This design was run with a modified .lib file in place of the original IHP SG13G2 PDK's. Gate delays, capacitances and power were changed (see the excerpt below), so these are not the results of the original IHP SG13G2. The PDK's .lef, .gds and wire RC files are unchanged.

**config.mk**
```make
export PLATFORM = ihp-sg13g2
export DESIGN_NAME = sram_req_adapter_flat
export DESIGN_NICKNAME = d
export VERILOG_FILES = /design/src/rtl/sram_req_adapter_if.sv /design/src/rtl/sram_req_adapter.sv /design/src/flat_wrapper.sv
export SDC_FILE = /design/constraint.sdc
export NUM_CORES = 1
export LEC_CHECK = 0
export CAP_MARGIN = 5
export CORE_UTILIZATION = 25
export CTS_CLUSTER_SIZE = 6
export DETAILED_ROUTE_END_ITERATION = 10
export DONT_BUFFER_PORTS = 1
export GPL_TIMING_DRIVEN = 0
export LIB_FILES = /design/modified/sg13g2_stdcell_typ_1p20V_25C.lib
export PLACE_DENSITY = 0.49
export SETUP_SLACK_MARGIN = 0.05
export SYNTH_ARGS = -nofsm -noshare
export SYNTH_HDL_FRONTEND = slang
export SYNTH_SLANG_ARGS = --single-unit
```
**constraint.sdc**
```tcl
create_clock -name clk -period 2.2 [get_ports clk]
set_clock_uncertainty 0.15 [all_clocks]
set_input_delay 0.44 -clock clk [delete_from_list [all_inputs] [get_ports clk]]
set_output_delay 0.44 -clock clk [all_outputs]
set_load 0.02 [all_outputs]
```
**src/rtl/sram_req_adapter_if.sv**
```systemverilog
// rtl/sram_req_adapter_if.sv - request/response and SRAM-side signal bundle for sram_req_adapter
interface sram_req_adapter_if #(
  parameter int ADDR_W = 4,
  parameter int DATA_W = 32
);
  logic              req_valid;
  logic              req_ready;
  logic              req_wen;
  logic [ADDR_W-1:0] req_addr;
  logic [DATA_W-1:0] req_wdata;
  logic              resp_valid;
  logic              resp_ready;
  logic [DATA_W-1:0] resp_rdata;
  logic [ADDR_W-1:0] s_addr;
  logic              s_wen;
  logic [DATA_W-1:0] s_wdata;
  logic [DATA_W-1:0] s_rdata;

  // slave = the adapter; master = requester plus the SRAM macro
  modport slave (
    input  req_valid, req_wen, req_addr, req_wdata, resp_ready, s_rdata,
    output req_ready, resp_valid, resp_rdata, s_addr, s_wen, s_wdata
  );

  modport master (
    output req_valid, req_wen, req_addr, req_wdata, resp_ready, s_rdata,
    input  req_ready, resp_valid, resp_rdata, s_addr, s_wen, s_wdata
  );
endinterface

```
**src/rtl/sram_req_adapter.sv**
```systemverilog
// rtl/sram_req_adapter.sv - valid/ready request adapter for a 1-cycle-latency SRAM
// Reads land in a 2-entry response FIFO; outstanding reads are capped at two.
module sram_req_adapter #(
  parameter int ADDR_W = 4,
  parameter int DATA_W = 32
) (
  input  logic              clk,
  input  logic              rst,
  sram_req_adapter_if.slave bus
);
  logic              inflight_q, inflight_d;
  logic [1:0]        count_q, count_d;
  logic              wr_ptr_q, rd_ptr_q;
  logic [DATA_W-1:0] fifo_q [2];
  logic [ADDR_W-1:0] s_addr_q;
  logic              s_wen_q;
  logic [DATA_W-1:0] s_wdata_q;

  logic req_ready_w, resp_valid_w, accept, push, pop;

  // Ready only looks at state, so an upstream can never form a comb loop through it.
  assign req_ready_w  = (({1'b0, inflight_q} + count_q) < 2'd2);
  assign resp_valid_w = (count_q != 2'd0);
  assign accept       = bus.req_valid && req_ready_w;
  assign push         = inflight_q;
  assign pop          = resp_valid_w && bus.resp_ready;

  always_comb begin
    inflight_d = accept && !bus.req_wen;
    count_d    = count_q;
    case ({push, pop})
      2'b10:   count_d = count_q + 2'd1;
      2'b01:   count_d = count_q - 2'd1;
      default: count_d = count_q;
    endcase
  end

  always_ff @(posedge clk) begin
    if (rst) begin
      inflight_q <= 1'b0;
      count_q    <= 2'd0;
      wr_ptr_q   <= 1'b0;
      rd_ptr_q   <= 1'b0;
      s_addr_q   <= '0;
      s_wen_q    <= 1'b0;
      s_wdata_q  <= '0;
    end else begin
      inflight_q <= inflight_d;
      count_q    <= count_d;
      s_wen_q    <= accept && bus.req_wen;
      if (accept) begin
        s_addr_q <= bus.req_addr;
        if (bus.req_wen) s_wdata_q <= bus.req_wdata;
      end
      // s_rdata belongs to the s_addr driven this cycle, i.e. last cycle's read.
      if (push) begin
        fifo_q[wr_ptr_q] <= bus.s_rdata;
        wr_ptr_q         <= ~wr_ptr_q;
      end
      if (pop) rd_ptr_q <= ~rd_ptr_q;
    end
  end

  assign bus.req_ready  = req_ready_w;
  assign bus.resp_valid = resp_valid_w;
  assign bus.resp_rdata = fifo_q[rd_ptr_q];
  assign bus.s_addr     = s_addr_q;
  assign bus.s_wen      = s_wen_q;
  assign bus.s_wdata    = s_wdata_q;
endmodule

```
**src/flat_wrapper.sv**
```systemverilog
// flat-port wrapper written by rule: the top's interface ports become plain ports
module sram_req_adapter_flat 
#(
  parameter int ADDR_W = 4,
  parameter int DATA_W = 32
)
  (clk, rst, bus_req_valid, bus_req_wen, bus_req_addr, bus_req_wdata, bus_resp_ready, bus_s_rdata, bus_req_ready, bus_resp_valid, bus_resp_rdata, bus_s_addr, bus_s_wen, bus_s_wdata);
  sram_req_adapter_if #(.ADDR_W(ADDR_W), .DATA_W(DATA_W)) bus_i ();
  input  logic clk;
  input  logic rst;
  input wire logic [$bits(bus_i.req_valid)-1:0] bus_req_valid;
  input wire logic [$bits(bus_i.req_wen)-1:0] bus_req_wen;
  input wire logic [$bits(bus_i.req_addr)-1:0] bus_req_addr;
  input wire logic [$bits(bus_i.req_wdata)-1:0] bus_req_wdata;
  input wire logic [$bits(bus_i.resp_ready)-1:0] bus_resp_ready;
  input wire logic [$bits(bus_i.s_rdata)-1:0] bus_s_rdata;
  output wire logic [$bits(bus_i.req_ready)-1:0] bus_req_ready;
  output wire logic [$bits(bus_i.resp_valid)-1:0] bus_resp_valid;
  output wire logic [$bits(bus_i.resp_rdata)-1:0] bus_resp_rdata;
  output wire logic [$bits(bus_i.s_addr)-1:0] bus_s_addr;
  output wire logic [$bits(bus_i.s_wen)-1:0] bus_s_wen;
  output wire logic [$bits(bus_i.s_wdata)-1:0] bus_s_wdata;
  assign bus_i.req_valid = bus_req_valid;
  assign bus_i.req_wen = bus_req_wen;
  assign bus_i.req_addr = bus_req_addr;
  assign bus_i.req_wdata = bus_req_wdata;
  assign bus_i.resp_ready = bus_resp_ready;
  assign bus_i.s_rdata = bus_s_rdata;
  assign bus_req_ready = bus_i.req_ready;
  assign bus_resp_valid = bus_i.resp_valid;
  assign bus_resp_rdata = bus_i.resp_rdata;
  assign bus_s_addr = bus_i.s_addr;
  assign bus_s_wen = bus_i.s_wen;
  assign bus_s_wdata = bus_i.s_wdata;
  sram_req_adapter #(.ADDR_W(ADDR_W), .DATA_W(DATA_W)) u_core (.clk(clk), .rst(rst), .bus(bus_i));
endmodule
```
**ihp-sg13g2_excerpts/config.mk**
```make
# Some lines of ihp-sg13g2/config.mk
# The design's config.mk overrides what is set with ?=.
export DONT_USE_CELLS += \
sg13g2_lgcp_1 \
sg13g2_sighold \
sg13g2_slgcp_1 \
sg13g2_dfrbp_2
export IO_PLACER_V ?= Metal2
export IO_PLACER_H ?= Metal3
export MIN_ROUTING_LAYER    ?= Metal2
export MAX_ROUTING_LAYER    ?= Metal5
```
**ihp-sg13g2_excerpts/tech.lef**
```lef
# Some lines of ihp-sg13g2/lef/sg13g2_tech.lef
LAYER Metal1
  TYPE ROUTING ;
  DIRECTION HORIZONTAL ;
  PITCH 0.42 ;
  WIDTH 0.16 ;
END Metal1
LAYER Metal2
  TYPE ROUTING ;
  DIRECTION VERTICAL ;
  PITCH 0.48 ;
  WIDTH 0.20 ;
END Metal2
LAYER Metal3
  TYPE ROUTING ;
  DIRECTION HORIZONTAL ;
  PITCH 0.42 ;
  WIDTH 0.20 ;
END Metal3
LAYER Metal4
  TYPE ROUTING ;
  DIRECTION VERTICAL ;
  PITCH 0.48 ;
  WIDTH 0.20 ;
END Metal4
LAYER Metal5
  TYPE ROUTING ;
  DIRECTION HORIZONTAL ;
  PITCH 0.42 ;
  WIDTH 0.20 ;
END Metal5
# Some lines of ihp-sg13g2/lef/sg13g2_stdcell.lef
SITE CoreSite
  CLASS CORE ;
  SIZE 0.48 BY 3.78 ;
END CoreSite
```
**ihp-sg13g2_excerpts/setRC.tcl**
```tcl
# Some lines of ihp-sg13g2/setRC.tcl
# Resistance in kohm and capacitance in pF, per um of wire. Final timing uses extracted values instead.
set_layer_rc -layer Metal2 -resistance 2.53519E-03 -capacitance 1.69121E-04
set_layer_rc -layer Metal3 -resistance 1.54329E-03 -capacitance 1.82832E-04
set_layer_rc -layer Metal4 -resistance 6.31424E-04 -capacitance 1.66454E-04
set_layer_rc -layer Metal5 -resistance 6.84051E-04 -capacitance 8.57431E-05
set_wire_rc -signal -resistance 2.07259E-03 -capacitance 1.73072E-04
set_wire_rc -clock -resistance 2.48603E-03 -capacitance 1.44812E-04
```
**ihp-sg13g2_excerpts/modified/cells.lib**
```liberty
/* modified .lib: these are not the original PDK's values */
/* Excerpt of the modified library that the flow read. It holds, for a selection of cell families,
   the type with the most total area after synthesis of the first run. It also covers part of the
   worst setup path after layout of the first run. Some of that path's arcs have their delay table,
   with only the index points near the path's slews and loads. Of an arc's conditions, only those
   that set its delay on the path are kept. The other tables are samples, cut to their first index
   points. Other cells, attributes and tables are omitted. */
/* /design/modified/sg13g2_stdcell_typ_1p20V_25C.lib (modified) */
library (sg13g2_stdcell_typ_1p20V_25C) {
  delay_model : table_lookup;
  capacitive_load_unit (1,pf);
  leakage_power_unit : "1pW";
  time_unit : "1ns";
  voltage_unit : "1V";
  input_threshold_pct_fall : 50;
  input_threshold_pct_rise : 50;
  nom_voltage : 1.2;
  output_threshold_pct_fall : 50;
  output_threshold_pct_rise : 50;
  slew_lower_threshold_pct_fall : 20;
  slew_lower_threshold_pct_rise : 20;
  slew_upper_threshold_pct_fall : 80;
  slew_upper_threshold_pct_rise : 80;
  power_lut_template (POWER_7x7ds1) {
    variable_1 : input_transition_time;
    variable_2 : total_output_net_capacitance;
  }
  lu_table_template (TIMING_DELAY_7x7ds1) {
    variable_1 : input_net_transition;
    variable_2 : total_output_net_capacitance;
  }
  power_lut_template (passive_POWER_7x1ds1) {
    variable_1 : input_transition_time;
  }
  cell (sg13g2_a21oi_1) {
    area : 9.072;
    cell_leakage_power : 66.3967;
    pin (Y) {
      direction : "output";
      function : "!((A1*A2)+B1)";
      timing () {
        related_pin : "A1";
        timing_sense : negative_unate;
        timing_type : combinational;
        cell_rise (TIMING_DELAY_7x7ds1) {
          index_1 ("0.0186, 0.0966, 0.174");
          index_2 ("0.001, 0.0234");
          values ( \
            "0.0628597, 0.239462", \
            "0.0973481, 0.282957", \
            "0.116227, 0.319526" \
          );
        }
      }
    }
    pin (A1) {
      direction : "input";
      capacitance : 0.0039181;
    }
    pin (A2) {
      direction : "input";
      capacitance : 0.00396434;
    }
    pin (B1) {
      direction : "input";
      capacitance : 0.00374178;
    }
  }
  cell (sg13g2_and2_2) {
    area : 10.8864;
    cell_leakage_power : 113.573;
    pin (X) {
      direction : "output";
      function : "(A*B)";
      timing () {
        related_pin : "A";
        timing_sense : positive_unate;
        timing_type : combinational;
        cell_rise (TIMING_DELAY_7x7ds1) {
          index_1 ("0.0186, 0.0966, 0.174");
          index_2 ("0.001, 0.0468, 0.078");
          values ( \
            "0.131329, 0.255851, 0.326266", \
            "0.189507, 0.315376, 0.385789", \
            "0.231147, 0.360062, 0.430651" \
          );
        }
      }
    }
    pin (A) {
      direction : "input";
      capacitance : 0.00304637;
    }
    pin (B) {
      direction : "input";
      capacitance : 0.00306386;
    }
  }
  cell (sg13g2_buf_1) {
    area : 7.2576;
    pin (X) {
      direction : "output";
      function : "A";
      timing () {
        related_pin : "A";
        timing_sense : positive_unate;
        timing_type : combinational;
        cell_rise (TIMING_DELAY_7x7ds1) {
          index_1 ("0.0966, 0.174");
          index_2 ("0.001, 0.0234, 0.039");
          values ( \
            "0.108696, 0.195489, 0.252666", \
            "0.135962, 0.22372, 0.280789" \
          );
        }
      }
    }
    pin (A) {
      direction : "input";
      capacitance : 0.00235393;
    }
  }
  cell (sg13g2_buf_8) {
    area : 23.5872;
    cell_leakage_power : 429.468;
    pin (X) {
      direction : "output";
      function : "A";
      timing () {
        related_pin : "A";
        timing_sense : positive_unate;
        timing_type : combinational;
        cell_rise (TIMING_DELAY_7x7ds1) {
          index_1 ("0.0186, 0.0966, 0.174, 0.3294");
          index_2 ("0.001, 0.1872");
          values ( \
            "0.0731902, 0.168611", \
            "0.122719, 0.21968", \
            "0.154942, 0.254475", \
            "0.201536, 0.306916" \
          );
        }
      }
    }
    pin (A) {
      direction : "input";
      capacitance : 0.00890841;
    }
  }
  cell (sg13g2_dfrbpq_1) {
    area : 48.9888;
    cell_leakage_power : 290.994;
    pin (Q) {
      direction : "output";
      function : "IQ";
    }
    pin (CLK) {
      direction : "input";
      capacitance : 0.00271429;
      internal_power () {
        rise_power (passive_POWER_7x1ds1) {
          index_1 ("0.0186, 0.0966");
          values ( \
            "0.0122619, 0.0118332" \
          );
        }
      }
    }
    pin (D) {
      direction : "input";
      capacitance : 0.00139123;
    }
    pin (RESET_B) {
      direction : "input";
      capacitance : 0.00498493;
    }
    ff (IQ,IQN) {
      clear : "RESET_B'";
      clocked_on : "CLK";
      next_state : "D";
    }
  }
  cell (sg13g2_dfrbpq_2) {
    area : 50.8032;
    pin (Q) {
      direction : "output";
      function : "IQ";
      timing () {
        related_pin : "CLK";
        timing_sense : non_unate;
        timing_type : rising_edge;
        cell_rise (TIMING_DELAY_7x7ds1) {
          index_1 ("0.0186, 0.0966");
          index_2 ("0.001, 0.0468");
          values ( \
            "0.197625, 0.282309", \
            "0.241933, 0.326606" \
          );
        }
      }
    }
    pin (CLK) {
      direction : "input";
      capacitance : 0.00272348;
    }
    pin (D) {
      direction : "input";
      capacitance : 0.00139481;
    }
    pin (RESET_B) {
      direction : "input";
      capacitance : 0.00502811;
    }
    ff (IQ,IQN) {
      clear : "RESET_B'";
      clocked_on : "CLK";
      next_state : "D";
    }
  }
  cell (sg13g2_inv_1) {
    area : 5.4432;
    cell_leakage_power : 32.7617;
    pin (Y) {
      direction : "output";
      function : "!(A)";
      timing () {
        related_pin : "A";
        timing_sense : negative_unate;
        timing_type : combinational;
        cell_rise (TIMING_DELAY_7x7ds1) {
          index_1 ("0.0186, 0.0966");
          index_2 ("0.001, 0.0234, 0.039");
          values ( \
            "0.0224155, 0.0925376, 0.139669", \
            "0.0434184, 0.138843, 0.187853" \
          );
        }
      }
    }
    pin (A) {
      direction : "input";
      capacitance : 0.00275275;
    }
  }
  cell (sg13g2_mux2_1) {
    area : 18.144;
    cell_leakage_power : 140.413;
    pin (X) {
      direction : "output";
      function : "(!S*A0)+(S*A1)";
      internal_power () {
        related_pin : "S";
        rise_power (POWER_7x7ds1) {
          index_1 ("0.0186, 0.0966, 0.174");
          index_2 ("0.001, 0.0234");
          values ( \
            "0.0170643, 0.0177799", \
            "0.0168926, 0.0175719", \
            "0.016834, 0.0173801" \
          );
        }
      }
    }
    pin (A0) {
      direction : "input";
      capacitance : 0.00275274;
    }
    pin (A1) {
      direction : "input";
      capacitance : 0.00285576;
    }
    pin (S) {
      direction : "input";
      capacitance : 0.00499981;
    }
  }
  cell (sg13g2_mux2_2) {
    area : 19.9584;
    pin (X) {
      direction : "output";
      function : "(!S*A0)+(S*A1)";
      timing () {
        related_pin : "S";
        timing_sense : negative_unate;
        timing_type : combinational;
        when : "(A0 * !A1)";
        cell_fall (TIMING_DELAY_7x7ds1) {
          index_1 ("0.0186, 0.0966");
          index_2 ("0.001, 0.0468, 0.078");
          values ( \
            "0.236741, 0.35306, 0.409353", \
            "0.286109, 0.402801, 0.458804" \
          );
        }
      }
    }
    pin (A0) {
      direction : "input";
      capacitance : 0.00274436;
    }
    pin (A1) {
      direction : "input";
      capacitance : 0.00284652;
    }
    pin (S) {
      direction : "input";
      capacitance : 0.00499176;
    }
  }
  cell (sg13g2_nand2_1) {
    area : 7.2576;
    cell_leakage_power : 52.8096;
    pin (Y) {
      direction : "output";
      function : "!(A*B)";
      timing () {
        related_pin : "A";
        timing_sense : negative_unate;
        timing_type : combinational;
        cell_rise (TIMING_DELAY_7x7ds1) {
          index_1 ("0.0186, 0.0966, 0.174");
          index_2 ("0.001, 0.0234, 0.039");
          values ( \
            "0.0240811, 0.0920719, 0.137902", \
            "0.0463279, 0.137284, 0.184748", \
            "0.0574301, 0.173106, 0.22624" \
          );
        }
      }
    }
    pin (A) {
      direction : "input";
      capacitance : 0.0031168;
    }
    pin (B) {
      direction : "input";
      capacitance : 0.00321637;
    }
  }
  cell (sg13g2_nor2b_1) {
    area : 9.072;
    cell_leakage_power : 76.8522;
    pin (Y) {
      direction : "output";
      function : "!(A+!B_N)";
      timing () {
        related_pin : "A";
        timing_sense : negative_unate;
        timing_type : combinational;
        cell_rise (TIMING_DELAY_7x7ds1) {
          index_1 ("0.0186, 0.0966, 0.174");
          index_2 ("0.001, 0.0234");
          values ( \
            "0.0363817, 0.173131", \
            "0.0600017, 0.209461", \
            "0.0727348, 0.243906" \
          );
        }
      }
      internal_power () {
        related_pin : "B_N";
        rise_power (POWER_7x7ds1) {
          index_1 ("0.0186, 0.0966, 0.174");
          index_2 ("0.001, 0.0234, 0.039");
          values ( \
            "0.00497706, 0.00516785, 0.00515422", \
            "0.00486341, 0.00510762, 0.00521449", \
            "0.00482537, 0.00504968, 0.00505746" \
          );
        }
      }
    }
    pin (A) {
      direction : "input";
      capacitance : 0.00344971;
    }
    pin (B_N) {
      direction : "input";
      capacitance : 0.0026738;
    }
  }
  cell (sg13g2_o21ai_1) {
    area : 9.072;
    cell_leakage_power : 67.1192;
    pin (Y) {
      direction : "output";
      function : "!((A1+A2)*B1)";
      timing () {
        related_pin : "A1";
        timing_sense : negative_unate;
        timing_type : combinational;
        cell_rise (TIMING_DELAY_7x7ds1) {
          index_1 ("0.0186, 0.0966");
          index_2 ("0.001, 0.0234");
          values ( \
            "0.0875624, 0.292951", \
            "0.124906, 0.335402" \
          );
        }
      }
    }
    pin (A1) {
      direction : "input";
      capacitance : 0.00320297;
    }
    pin (A2) {
      direction : "input";
      capacitance : 0.00317357;
    }
    pin (B1) {
      direction : "input";
      capacitance : 0.00304915;
    }
  }
  cell (sg13g2_or2_1) {
    area : 9.072;
    cell_leakage_power : 91.916;
    pin (X) {
      direction : "output";
      function : "(A+B)";
      timing () {
        related_pin : "A";
        timing_sense : positive_unate;
        timing_type : combinational;
        cell_rise (TIMING_DELAY_7x7ds1) {
          index_1 ("0.0186, 0.0966, 0.174");
          index_2 ("0.001, 0.0234");
          values ( \
            "0.0896231, 0.194522", \
            "0.148713, 0.254445", \
            "0.18682, 0.293934" \
          );
        }
      }
    }
    pin (A) {
      direction : "input";
      capacitance : 0.00303656;
    }
    pin (B) {
      direction : "input";
      capacitance : 0.00282546;
    }
  }
  cell (sg13g2_tiehi) {
    area : 7.2576;
    cell_leakage_power : 36.5816;
    pin (L_HI) {
      direction : "output";
      function : "1";
    }
  }
  cell (sg13g2_xnor2_1) {
    area : 14.5152;
    cell_leakage_power : 140.232;
    pin (Y) {
      direction : "output";
      function : "!(A^B)";
      timing () {
        related_pin : "A";
        timing_sense : non_unate;
        timing_type : combinational;
        cell_rise (TIMING_DELAY_7x7ds1) {
          index_1 ("0.0186, 0.0966");
          index_2 ("0.001, 0.0234, 0.039");
          values ( \
            "0.0576599, 0.1976, 0.292928", \
            "0.0868541, 0.231698, 0.327412" \
          );
        }
      }
    }
    pin (A) {
      direction : "input";
      capacitance : 0.00657749;
    }
    pin (B) {
      direction : "input";
      capacitance : 0.00595332;
    }
  }
}
```
The following results are with the modified .lib, not the original.
* The excerpt's cells in the synthesized netlist of the first run
** Instances and area
- dfrbpq_1 :: number 107, area 5241.8 µm²
- mux2_1 :: number 127, area 2304.3 µm²
- nor2b_1 :: number 69, area 626.0 µm²
- buf_8 :: number 9, area 212.3 µm²
- mux2_2 :: number 7, area 139.7 µm²
- buf_1 :: number 7, area 50.8 µm²
- xnor2_1 :: number 3, area 43.5 µm²
- nand2_1 :: number 4, area 29.0 µm²
- and2_2 :: number 1, area 10.9 µm²
- inv_1 :: number 2, area 10.9 µm²
- a21oi_1 :: number 1, area 9.1 µm²
- o21ai_1 :: number 1, area 9.1 µm²
- or2_1 :: number 1, area 9.1 µm²
- tiehi :: number 1, area 7.3 µm²
- types not in the excerpt (12) :: number 22, area 226.8 µm²
- total :: number 362, area 8930.5 µm²

* Slew, load and delay along the final worst setup path of the first run
Extracted parasitics: loads include the wires, and delays are computed at the effective capacitance, not at the whole load.
** Start of the path
- Path kind :: register to output
- Launch clock arrival :: 0.4149 ns
** Arcs
- dfrbpq_2 :: arc CLK -> Q, edges rise -> rise, input wire delay 0.0000 ns, slew at the input 0.0448 ns, fanout 5, load capacitance 0.0415 pF, cell delay 0.2863 ns, arrival at the output 0.7012 ns
- buf_1 :: arc A -> X, edges rise -> rise, input wire delay 0.0017 ns, slew at the input 0.1112 ns, fanout 3, load capacitance 0.0240 pF, cell delay 0.2029 ns, arrival at the output 0.9059 ns
- buf_8 :: arc A -> X, edges rise -> rise, input wire delay 0.0002 ns, slew at the input 0.1368 ns, fanout 8, load capacitance 0.0625 pF, cell delay 0.1709 ns, arrival at the output 1.0770 ns
- mux2_2 :: arc S -> X, edges rise -> fall, input wire delay 0.0025 ns, slew at the input 0.0618 ns, fanout 1, load capacitance 0.0426 pF, cell delay 0.3683 ns, arrival at the output 1.4478 ns
** At the end point
- Arrival time :: 1.4497 ns
- Data required time :: 1.6100 ns
- Path slack :: 0.1603 ns

The following results are with the modified .lib, not the original.
==> results.py, run 1 <==
metrics = {
    "status": {
        "status": "finished with violations",
        "violations": "max-fanout violations",
    },
    "floorplanning": {
        "ios": 144,
        "core_region_area_um2": 34900,
        "die_w_um": 224,
        "die_h_um": 224,
        "die_area_um2": 50200,
        "start_util_pct": 25.6,
        "nWellTaps": 0,
        "rows": 49,
    },
    "yosys": {
        "synthTopCellsByCount": "mux2_1, dfrbpq_1, nor2b_1",
        "yosysWarnings": 1,
        "yosysSeqAreaShare_pct": 58.7,
        "synth.most_common_cell": "mux2_1",
        "ys_ff_latch": 107,
        "avgSynthCellArea_um2": 24.7,
        "synth_cell_type_count": 26,
        "synth_area_um2": 8930,
        "ys_top_cells_by_area": "dfrbpq_1, mux2_1, nor2b_1",
        "synth_area_leader_cell": "dfrbpq_1",
        "synth_cells": 362,
        "synth_flop_cell": "dfrbpq_1",
        "yosys.area.top_type_share_pct": 58.7,
    },
    "route": {
        "drcViolationCount": 0,
        "via_count": 2706,
        "drt_iter0_drc": 79,
        "ant_nets": 0,
        "viasPerCell": 5.29,
        "finalWirelength_um": 17200,
        "dr.pass1.iters": 4,
        "wl_per_cell_um": 33.5,
    },
    "timing": {
        "setup_violations": 0,
        "relSlewSlack_pct": 86.3,
        "drv_fanout": 1,
        "fmax_mhz": 490,
        "final.hold.worst_slack_ps": 47.7,
        "hold_viol": 0,
        "worst_pin_slew_ps": 344,
        "setup_ws_ps": 160,
        "period_share_pct": 92.7,
        "rsz0062_at_grt": "no",
        "fin_crit_ps": 2040,
        "maxSlewViolCount": 0,
    },
    "clock_network": {
        "root_buffer": "buf_8",
        "cts_tree": "built",
        "cts_buffer_depth": 2,
        "clock_sinks": 107,
        "cts_inserted_buffers": 17,
        "htreeDepth": 4,
        "clk_pin_slew_ps": 40,
        "clk_latency_ps": 410,
    },
    "worst_hold_path": {
        "hold_depth": 1,
        "hp-class": "input pin to flop",
        "hp-start": "bus_s_rdata[15]",
        "min_to": "u_core.fifo_q[0][15]",
    },
    "setup_path": {
        "worstPathCellList": "buf_1 -> buf_8 -> mux2_2",
        "cp_top_family": "buffers and inverters",
        "worst_setup_path_end_kind": "primary output",
        "startpoint_type": "flop",
        "worst-path-buf-inv": 2,
        "worstPathArrival_ps": 1450,
        "r2r-start": "u_core.count_q[0]",
        "crit_type": "flop to primary output",
        "cp_data_required_time_ps": 1610,
        "path_max_fanout": 8,
        "crit_path_top_delay_cell": "mux2_2",
        "max_stage_delay_ps": 370,
        "reg2reg_depth": 7,
        "rrSetupSlack_ps": 190,
        "reg2reg_to": "u_core.bus.s_wdata[6]",
    },
    "placement": {
        "place_congestion": 0.557,
        "place_worst_setup_slack_ps": -139,
        "dp_hpwl_um": 13900,
        "io_buffer_count": 0,
        "place_inst": 488,
    },
    "cells_and_area": {
        "drive_gt1_share_pct": 11.5,
        "nets": 582,
        "final_cells": 512,
        "num_antenna_cells": 0,
        "fill_cells": 2253,
        "utilization_pct": 30.7,
        "area_growth_pct": 20.2,
        "multi_input_area_um2": 3320,
        "ff_latch_area_um2": 5240,
    },
    "power": {
        "ir_drop_mv": 6.46,
        "p_total_uw": 6720,
        "powerDensity_nw_per_um2": 626,
        "cellLeakagePower_uw": 0.989,
    },
    "global_route": {
        "grt_pass1_vias": 3060,
        "gr-total-overflow": 0,
        "grt_pass1_wl_um": 24900,
        "antenna_found_initial": 0,
        "grt_use_total_pct": 4.62,
        "grt_max_degree": 17,
    },
    "flow_run": {
        "maxCapViolations": 0,
    },
}
registers in the layout, summed over array words and instances, names as in the netlist, named ones only:
register            cells
u_core.bus.s_wdata     32
u_core.bus.s_addr       4
u_core.count_q          2
u_core.inflight_q       1
u_core.rd_ptr_q         1
u_core.wr_ptr_q         1
u_core.fifo_q          64
u_core.bus.s_wen        1
power by group:
part	switching, uW	total (uW)	internal (uW)
Clock	581	2570	1980
Sequential	108	3410	3300
Combinational	244	746	502
final cells by class:
class	instances	area share [%]
plain buffers	24	3.31
clock buffers	17	6.98
clock inverters	5	0.254
inverters	2	0.101
multi-input cells	227	31.0
flip-flops and latches	107	48.9
tie cells	107	7.23
repair buffers	23	2.30
cells by family after synthesis:
group	after synthesis	synth area share, %
other cells	1	0.0813
buf+inv	27	4.16
flops	107	58.7
xor+xnor	4	0.650
compound gates	2	0.203
mux	134	27.4
simple gates	87	8.84
per-stage QoR:
| step | area [um^2] | TNS [ps] |
|---|---|---|
| after CTS | 10700 | 0 |
| after detailed placement | 9840 | -6160 |
| after global routing | 10700 | 0 |
| final | 10700 | 0 |
| after global placement | 9700 | 0 |
| after floorplan | 9700 | 0 |
placed cells by master, fill, tap and decap left out, types with 7 or more instances in the layout:
cell,instances
tiehi,107
inv_1,7
buf_8,13
buf_1,21
mux2_2,15
mux2_1,119
buf_2,7
nor2b_1,69
buf_16,16
dfrbpq_1,106
per-layer routing:
layer   share of wire [%]  wire (um)  track usage (%)
Metal5                  0          0                0
Metal4               0.10         18                0
Metal3                 48       8300             8.18
Metal2                 52       8840             10.5
worst max path at each step:
| stage | slack, ps | end | cells past startpoint |
|---|---|---|---|
| final | 160 | bus_resp_rdata[28] | 3 |
| after global routing | 50 | u_core.fifo_q[0][10] | 5 |
| after CTS | 60 | bus_resp_rdata[31] | 3 |
| after detailed placement | -140 | u_core.bus.s_wdata[2] | 7 |
| after global placement | 170 | u_core.fifo_q[1][13] | 5 |
| after floorplan | 460 | u_core.bus.s_wdata[28] | 6 |
what timing repair did:
item                                    4_1_cts  5_1_grt
pin swaps                                     1        2
setup buffers                                 1        1
endpoints found under the hold margin         2        0
hold buffers                                  1        0
resized for setup                            19        6
endpoints found under the setup margin       48       40
Power figures use the tool's default switching activity.
==> run 2, diff against run 1 <==
- CORE_UTILIZATION: 25 -> 40
- PLACE_DENSITY: 0.49 -> 0.67
The following results are with the modified .lib, not the original.
==> results.py, run 2 (synthesis gave the netlist of run 1 again) <==
metrics = {
    "floorplanning": {
        "start_util_pct": 40.7,
        "die_h_um": 184,
        "die_w_um": 184,
        "die_area_um2": 34000,
        "nWellTaps": 0,
        "rows": 39,
        "core_region_area_um2": 21900,
        "ios": 144,
    },
    "setup_path": {
        "critPathLaunch": "u_core.count_q[0]",
        "cp_data_required_time_ps": 2310,
        "worst_setup_path_end_kind": "flop",
        "r2r-start": "u_core.count_q[0]",
        "worstPathArrival_ps": 2140,
        "crit_path_end": "u_core.bus.s_wdata[30]",
        "rrSetupSlack_ps": 170,
        "startpoint_type": "flop",
        "path_max_fanout": 8,
        "reg2reg_to": "u_core.bus.s_wdata[30]",
        "reg2reg_depth": 7,
        "crit_type": "flop to flop",
    },
    "status": {
        "status": "finished with violations",
        "violations": "max-fanout violations",
    },
    "power": {
        "powerDensity_nw_per_um2": 621,
        "ir_drop_mv": 4.81,
        "seqPwrFrac_pct": 51.1,
        "switching_share_pct": 13.4,
        "switchingPower_uw": 896,
        "cellLeakagePower_uw": 0.481,
        "p_clk_share_pct": 37.8,
        "internal-power_uw": 5780,
        "comb_power_share_pct": 11.1,
    },
    "route": {
        "dr_wl_metal3_um": 7210,
        "finalWirelength_um": 15700,
        "wl_per_cell_um": 30.5,
        "metal2Wirelength_um": 8430,
        "drt_iter0_drc": 86,
        "ant_nets": 0,
        "viasPerCell": 5.26,
        "dr.pass1.iters": 4,
        "dr_wl_metal4_um": 63,
        "drcViolationCount": 0,
        "via_count": 2703,
    },
    "timing": {
        "setup_tns_ps": 0,
        "relSlewSlack_pct": 86.7,
        "rsz0062_at_grt": "no",
        "hold_viol": 0,
        "fin_crit_ps": 2030,
        "setup_ws_ps": 171,
        "fmax_mhz": 493,
        "drv_fanout": 1,
        "worst_pin_slew_ps": 332,
        "maxSlewViolCount": 0,
        "setup_violations": 0,
        "period_share_pct": 92.2,
    },
    "global_route": {
        "antenna_found_initial": 0,
        "grt_pass1_vias": 2992,
        "grt_max_degree": 17,
        "grt_pass1_wl_um": 23300,
        "grt_use_total_pct": 6.34,
        "gr-total-overflow": 0,
    },
    "cells_and_area": {
        "drive_gt1_share_pct": 11.7,
        "num_antenna_cells": 0,
        "largest_register": "u_core.fifo_q",
        "nets": 584,
        "final_cell_mix": "mux2_1, tiehi, dfrbpq_1",
        "largest_register_ffs": 64,
        "area_growth_pct": 20.4,
        "final_common_cell": "mux2_1",
    },
    "worst_hold_path": {
        "hold_depth": 1,
        "hp-class": "input pin to flop",
    },
    "clock_network": {
        "clk_pin_slew_ps": 40,
        "clock_sinks": 107,
        "cts_buffer_depth": 2,
        "cts_tree": "built",
        "clk_latency_ps": 400,
        "htreeDepth": 4,
        "cts_inserted_buffers": 17,
        "root_buffer": "buf_8",
    },
    "flow_run": {
        "maxCapViolations": 0,
    },
    "placement": {
        "place_congestion": 0.577,
        "dp_hpwl_um": 12700,
        "io_buffer_count": 0,
        "place_worst_setup_slack_ps": -76.2,
    },
}
-- run 2: layer usage --
layer	GRT usage, %	up-vias	part of all wire (%)
Metal2	15.2	1165	54
Metal5	0	-	0
Metal4	0	0	0.40
Metal3	10.6	16	46
Metal1	-	1522	-
-- run 2: area by class of cell --
cell class	count	area (um^2)
buffer	24	379
clock buffer	17	749
clock inverter	5	27.2
fill	1202	11200
inverter	2	10.9
multi-input combinational	227	3320
sequential	107	5240
tie	107	777
timing repair buffer	25	243
-- run 2: through the flow --
| step | cells | cell area (um^2) | hold slack, ps | util (%) | power [uW] |
|---|---|---|---|---|---|
| 3_3_place_gp | 468 | 9700 | 250 | 44.2 | 4150 |
| 4_1_cts | 510 | 10700 | 3.46 | 48.7 | 6730 |
| 3_5_place_dp | 488 | 9840 | 249 | 44.9 | 4170 |
| 5_1_grt | 514 | 10800 | 20.8 | 49.0 | 6860 |
| 6_report | 514 | 10800 | 56.5 | 49.0 | 6680 |
| 2_1_floorplan | 468 | 9700 | 228 | - | 4060 |
-- run 2: how the worst min path moves through the flow --
stage | startpoint | to
after floorplan | u_core.inflight_q | u_core.wr_ptr_q
after global placement | u_core.wr_ptr_q | u_core.wr_ptr_q
after detailed placement | u_core.wr_ptr_q | u_core.wr_ptr_q
after CTS | bus_req_wen | u_core.bus.s_wen
after global routing | bus_s_rdata[13] | u_core.fifo_q[0][13]
final | bus_s_rdata[2] | u_core.fifo_q[0][2]
-- run 2: critical path, stage by stage, from the launching register on --
cell	delay (ps)
dfrbpq_1	280
and2_2	230
mux2_2	290
buf_8	130
nor2_2	180
buf_8	170
buf_4	170
mux2_1	270
-- run 2: power by group through the flow --
stage / combinational [uW] / sequential [uW] / clock [uW]
finish: 739 / 3420 / 2530
global route: 784 / 3440 / 2640
CTS: 738 / 3420 / 2570
detailed placement: 720 / 3450 / 0
global placement: 707 / 3440 / 0
floorplan: 645 / 3420 / 0
-- run 2: what timing repair did --
| item | in CTS | in global routing |
|---|---|---|
| resized for setup | 19 | 7 |
| setup endpoints to repair | 48 | 41 |
| hold buffers | 1 | 1 |
| endpoints found under the hold margin | 1 | 1 |
| setup buffers | 0 | 3 |
| pin swaps | 0 | 2 |
==> run 3, diff against run 2 <==
- PLACE_DENSITY: 0.67 -> unset
- TNS_END_PERCENT: unset -> 30
The following results are with the modified .lib, not the original.
==> results.py, run 3 (synthesis gave the netlist of run 1 again) <==
metrics = {
    "status": {
        "status": "finished with violations",
        "violations": "max-fanout violations",
    },
    "route": {
        "dr_wl_metal3_um": 7390,
        "dr.pass1.iters": 4,
        "drcViolationCount": 0,
        "viasPerCell": 5.18,
        "ant_nets": 0,
        "drt_iter0_drc": 130,
        "via_count": 2665,
        "finalWirelength_um": 16000,
        "dr_wl_metal4_um": 94,
        "wl_per_cell_um": 31.1,
        "metal2Wirelength_um": 8510,
    },
    "cells_and_area": {
        "drive_gt1_share_pct": 12.5,
        "final_common_cell": "mux2_1",
        "largest_register_ffs": 64,
        "final_cells": 514,
        "nets": 584,
        "largest_register": "u_core.fifo_q",
        "final_cell_mix": "mux2_1, tiehi, dfrbpq_1",
        "num_antenna_cells": 0,
        "area_growth_pct": 20.4,
        "final_area_um2": 10700,
    },
    "timing": {
        "maxSlewViolCount": 0,
        "fin_crit_ps": 2080,
        "period_share_pct": 94.7,
        "final.hold.worst_slack_ps": 50.0,
        "setup_ws_ps": 118,
        "fmax_mhz": 480,
        "worst_pin_slew_ps": 356,
        "relSlewSlack_pct": 85.8,
        "drv_fanout": 1,
        "hold_viol": 0,
        "rsz0062_at_grt": "yes",
        "setup_violations": 0,
    },
    "clock_network": {
        "clk_pin_slew_ps": 40,
        "cts_tree": "built",
        "clk_latency_ps": 410,
        "cts_inserted_buffers": 17,
        "root_buffer": "buf_8",
        "cts_buffer_depth": 2,
        "clock_sinks": 107,
        "htreeDepth": 4,
    },
    "placement": {
        "io_buffer_count": 0,
        "dp_hpwl_um": 12900,
        "place_congestion": 0.565,
        "place_worst_setup_slack_ps": -109,
        "place_inst": 487,
        "placed_cell_area_um2": 9840,
    },
    "setup_path": {
        "cp_data_required_time_ps": 2320,
        "reg2reg_depth": 7,
        "path_max_fanout": 8,
        "rrSetupSlack_ps": 120,
        "reg2reg_to": "u_core.bus.s_wdata[21]",
        "startpoint_type": "flop",
        "worstPathCellList": "and2_2 -> mux2_2 -> buf_8 -> nor2_2 -> buf_8 -> buf_2 -> mux2_1",
        "worstPathArrival_ps": 2200,
        "r2r-start": "u_core.count_q[0]",
        "cp_common_cell": "buf_8",
        "crit_path_top_delay_cell": "mux2_2",
        "crit_type": "flop to flop",
        "worst_setup_path_end_kind": "flop",
        "max_stage_delay_ps": 290,
    },
    "global_route": {
        "antenna_found_initial": 0,
        "grt_pass1_wl_um": 23600,
        "grt_use_total_pct": 6.49,
        "grt_pass1_vias": 3040,
        "grt_max_degree": 17,
        "gr-total-overflow": 0,
    },
    "worst_hold_path": {
        "hp-start": "bus_s_rdata[18]",
        "hold_depth": 1,
        "hp-class": "input pin to flop",
        "min_to": "u_core.fifo_q[0][18]",
    },
    "floorplanning": {
        "die_area_um2": 34000,
        "nWellTaps": 0,
        "rows": 39,
        "start_util_pct": 40.7,
        "core_region_area_um2": 21900,
        "die_w_um": 184,
        "die_h_um": 184,
        "ios": 144,
    },
    "flow_run": {
        "maxCapViolations": 0,
    },
    "power": {
        "ir_drop_mv": 4.27,
        "cellLeakagePower_uw": 0.481,
        "powerDensity_nw_per_um2": 623,
    },
}
-- run 3: worst max path at each step --
stage                 startpoint                     end  cells past startpoint
6_report       u_core.count_q[0]  u_core.bus.s_wdata[21]                      7
4_1_cts        u_core.count_q[0]   u_core.bus.s_wdata[5]                      7
2_1_floorplan  u_core.inflight_q  u_core.bus.s_wdata[28]                      6
3_3_place_gp                 rst    u_core.fifo_q[1][22]                      5
3_5_place_dp                 rst    u_core.fifo_q[1][29]                      6
5_1_grt        u_core.inflight_q  u_core.bus.s_wdata[19]                      7
-- run 3: power by group --
| group | internal (uW) | switching, uW |
|---|---|---|
| Clock | 1980 | 555 |
| Combinational | 507 | 239 |
| Sequential | 3300 | 111 |
-- run 3: repair_timing --
item / 4_1_cts / 5_1_grt
resized for setup: 25 / 2
setup endpoints to repair: 48 / 24
hold buffers: 1 / 1
pin swaps: 0 / 2
setup buffers: 0 / 3
endpoints found under the hold margin: 2 / 1
-- run 3: final cells by class --
class / count / area, um^2
buffer: 24 / 374
clock buffer: 17 / 749
clock inverter: 5 / 27.2
fill: 1212 / 11200
inverter: 2 / 10.9
multi-input combinational: 227 / 3330
sequential: 107 / 5240
tie: 107 / 777
timing repair buffer: 25 / 238
-- run 3: through the flow --
stage	setup TNS [ps]	utilization (%)	total power, uW
2_1_floorplan	0	-	4060
3_3_place_gp	0	44.2	4150
3_5_place_dp	-3220	44.8	4180
4_1_cts	0	48.7	6750
5_1_grt	0	49.0	6880
6_report	0	49.0	6700
-- run 3: critical path: cells and delay by family, from the launching register on --
family                 cells  cell delay (ps)
buffers and inverters      3              500
flip-flops                 1              280
multiplexers               2              570
AND/OR/NAND/NOR            2              430
-- run 3: metal layers --
layer	GRT usage, %	vias up	part of all wire [%]
Metal5	0	-	0
Metal4	0	0	0.59
Metal3	10.4	11	46
Metal2	16.1	1144	53
Metal1	-	1510	-
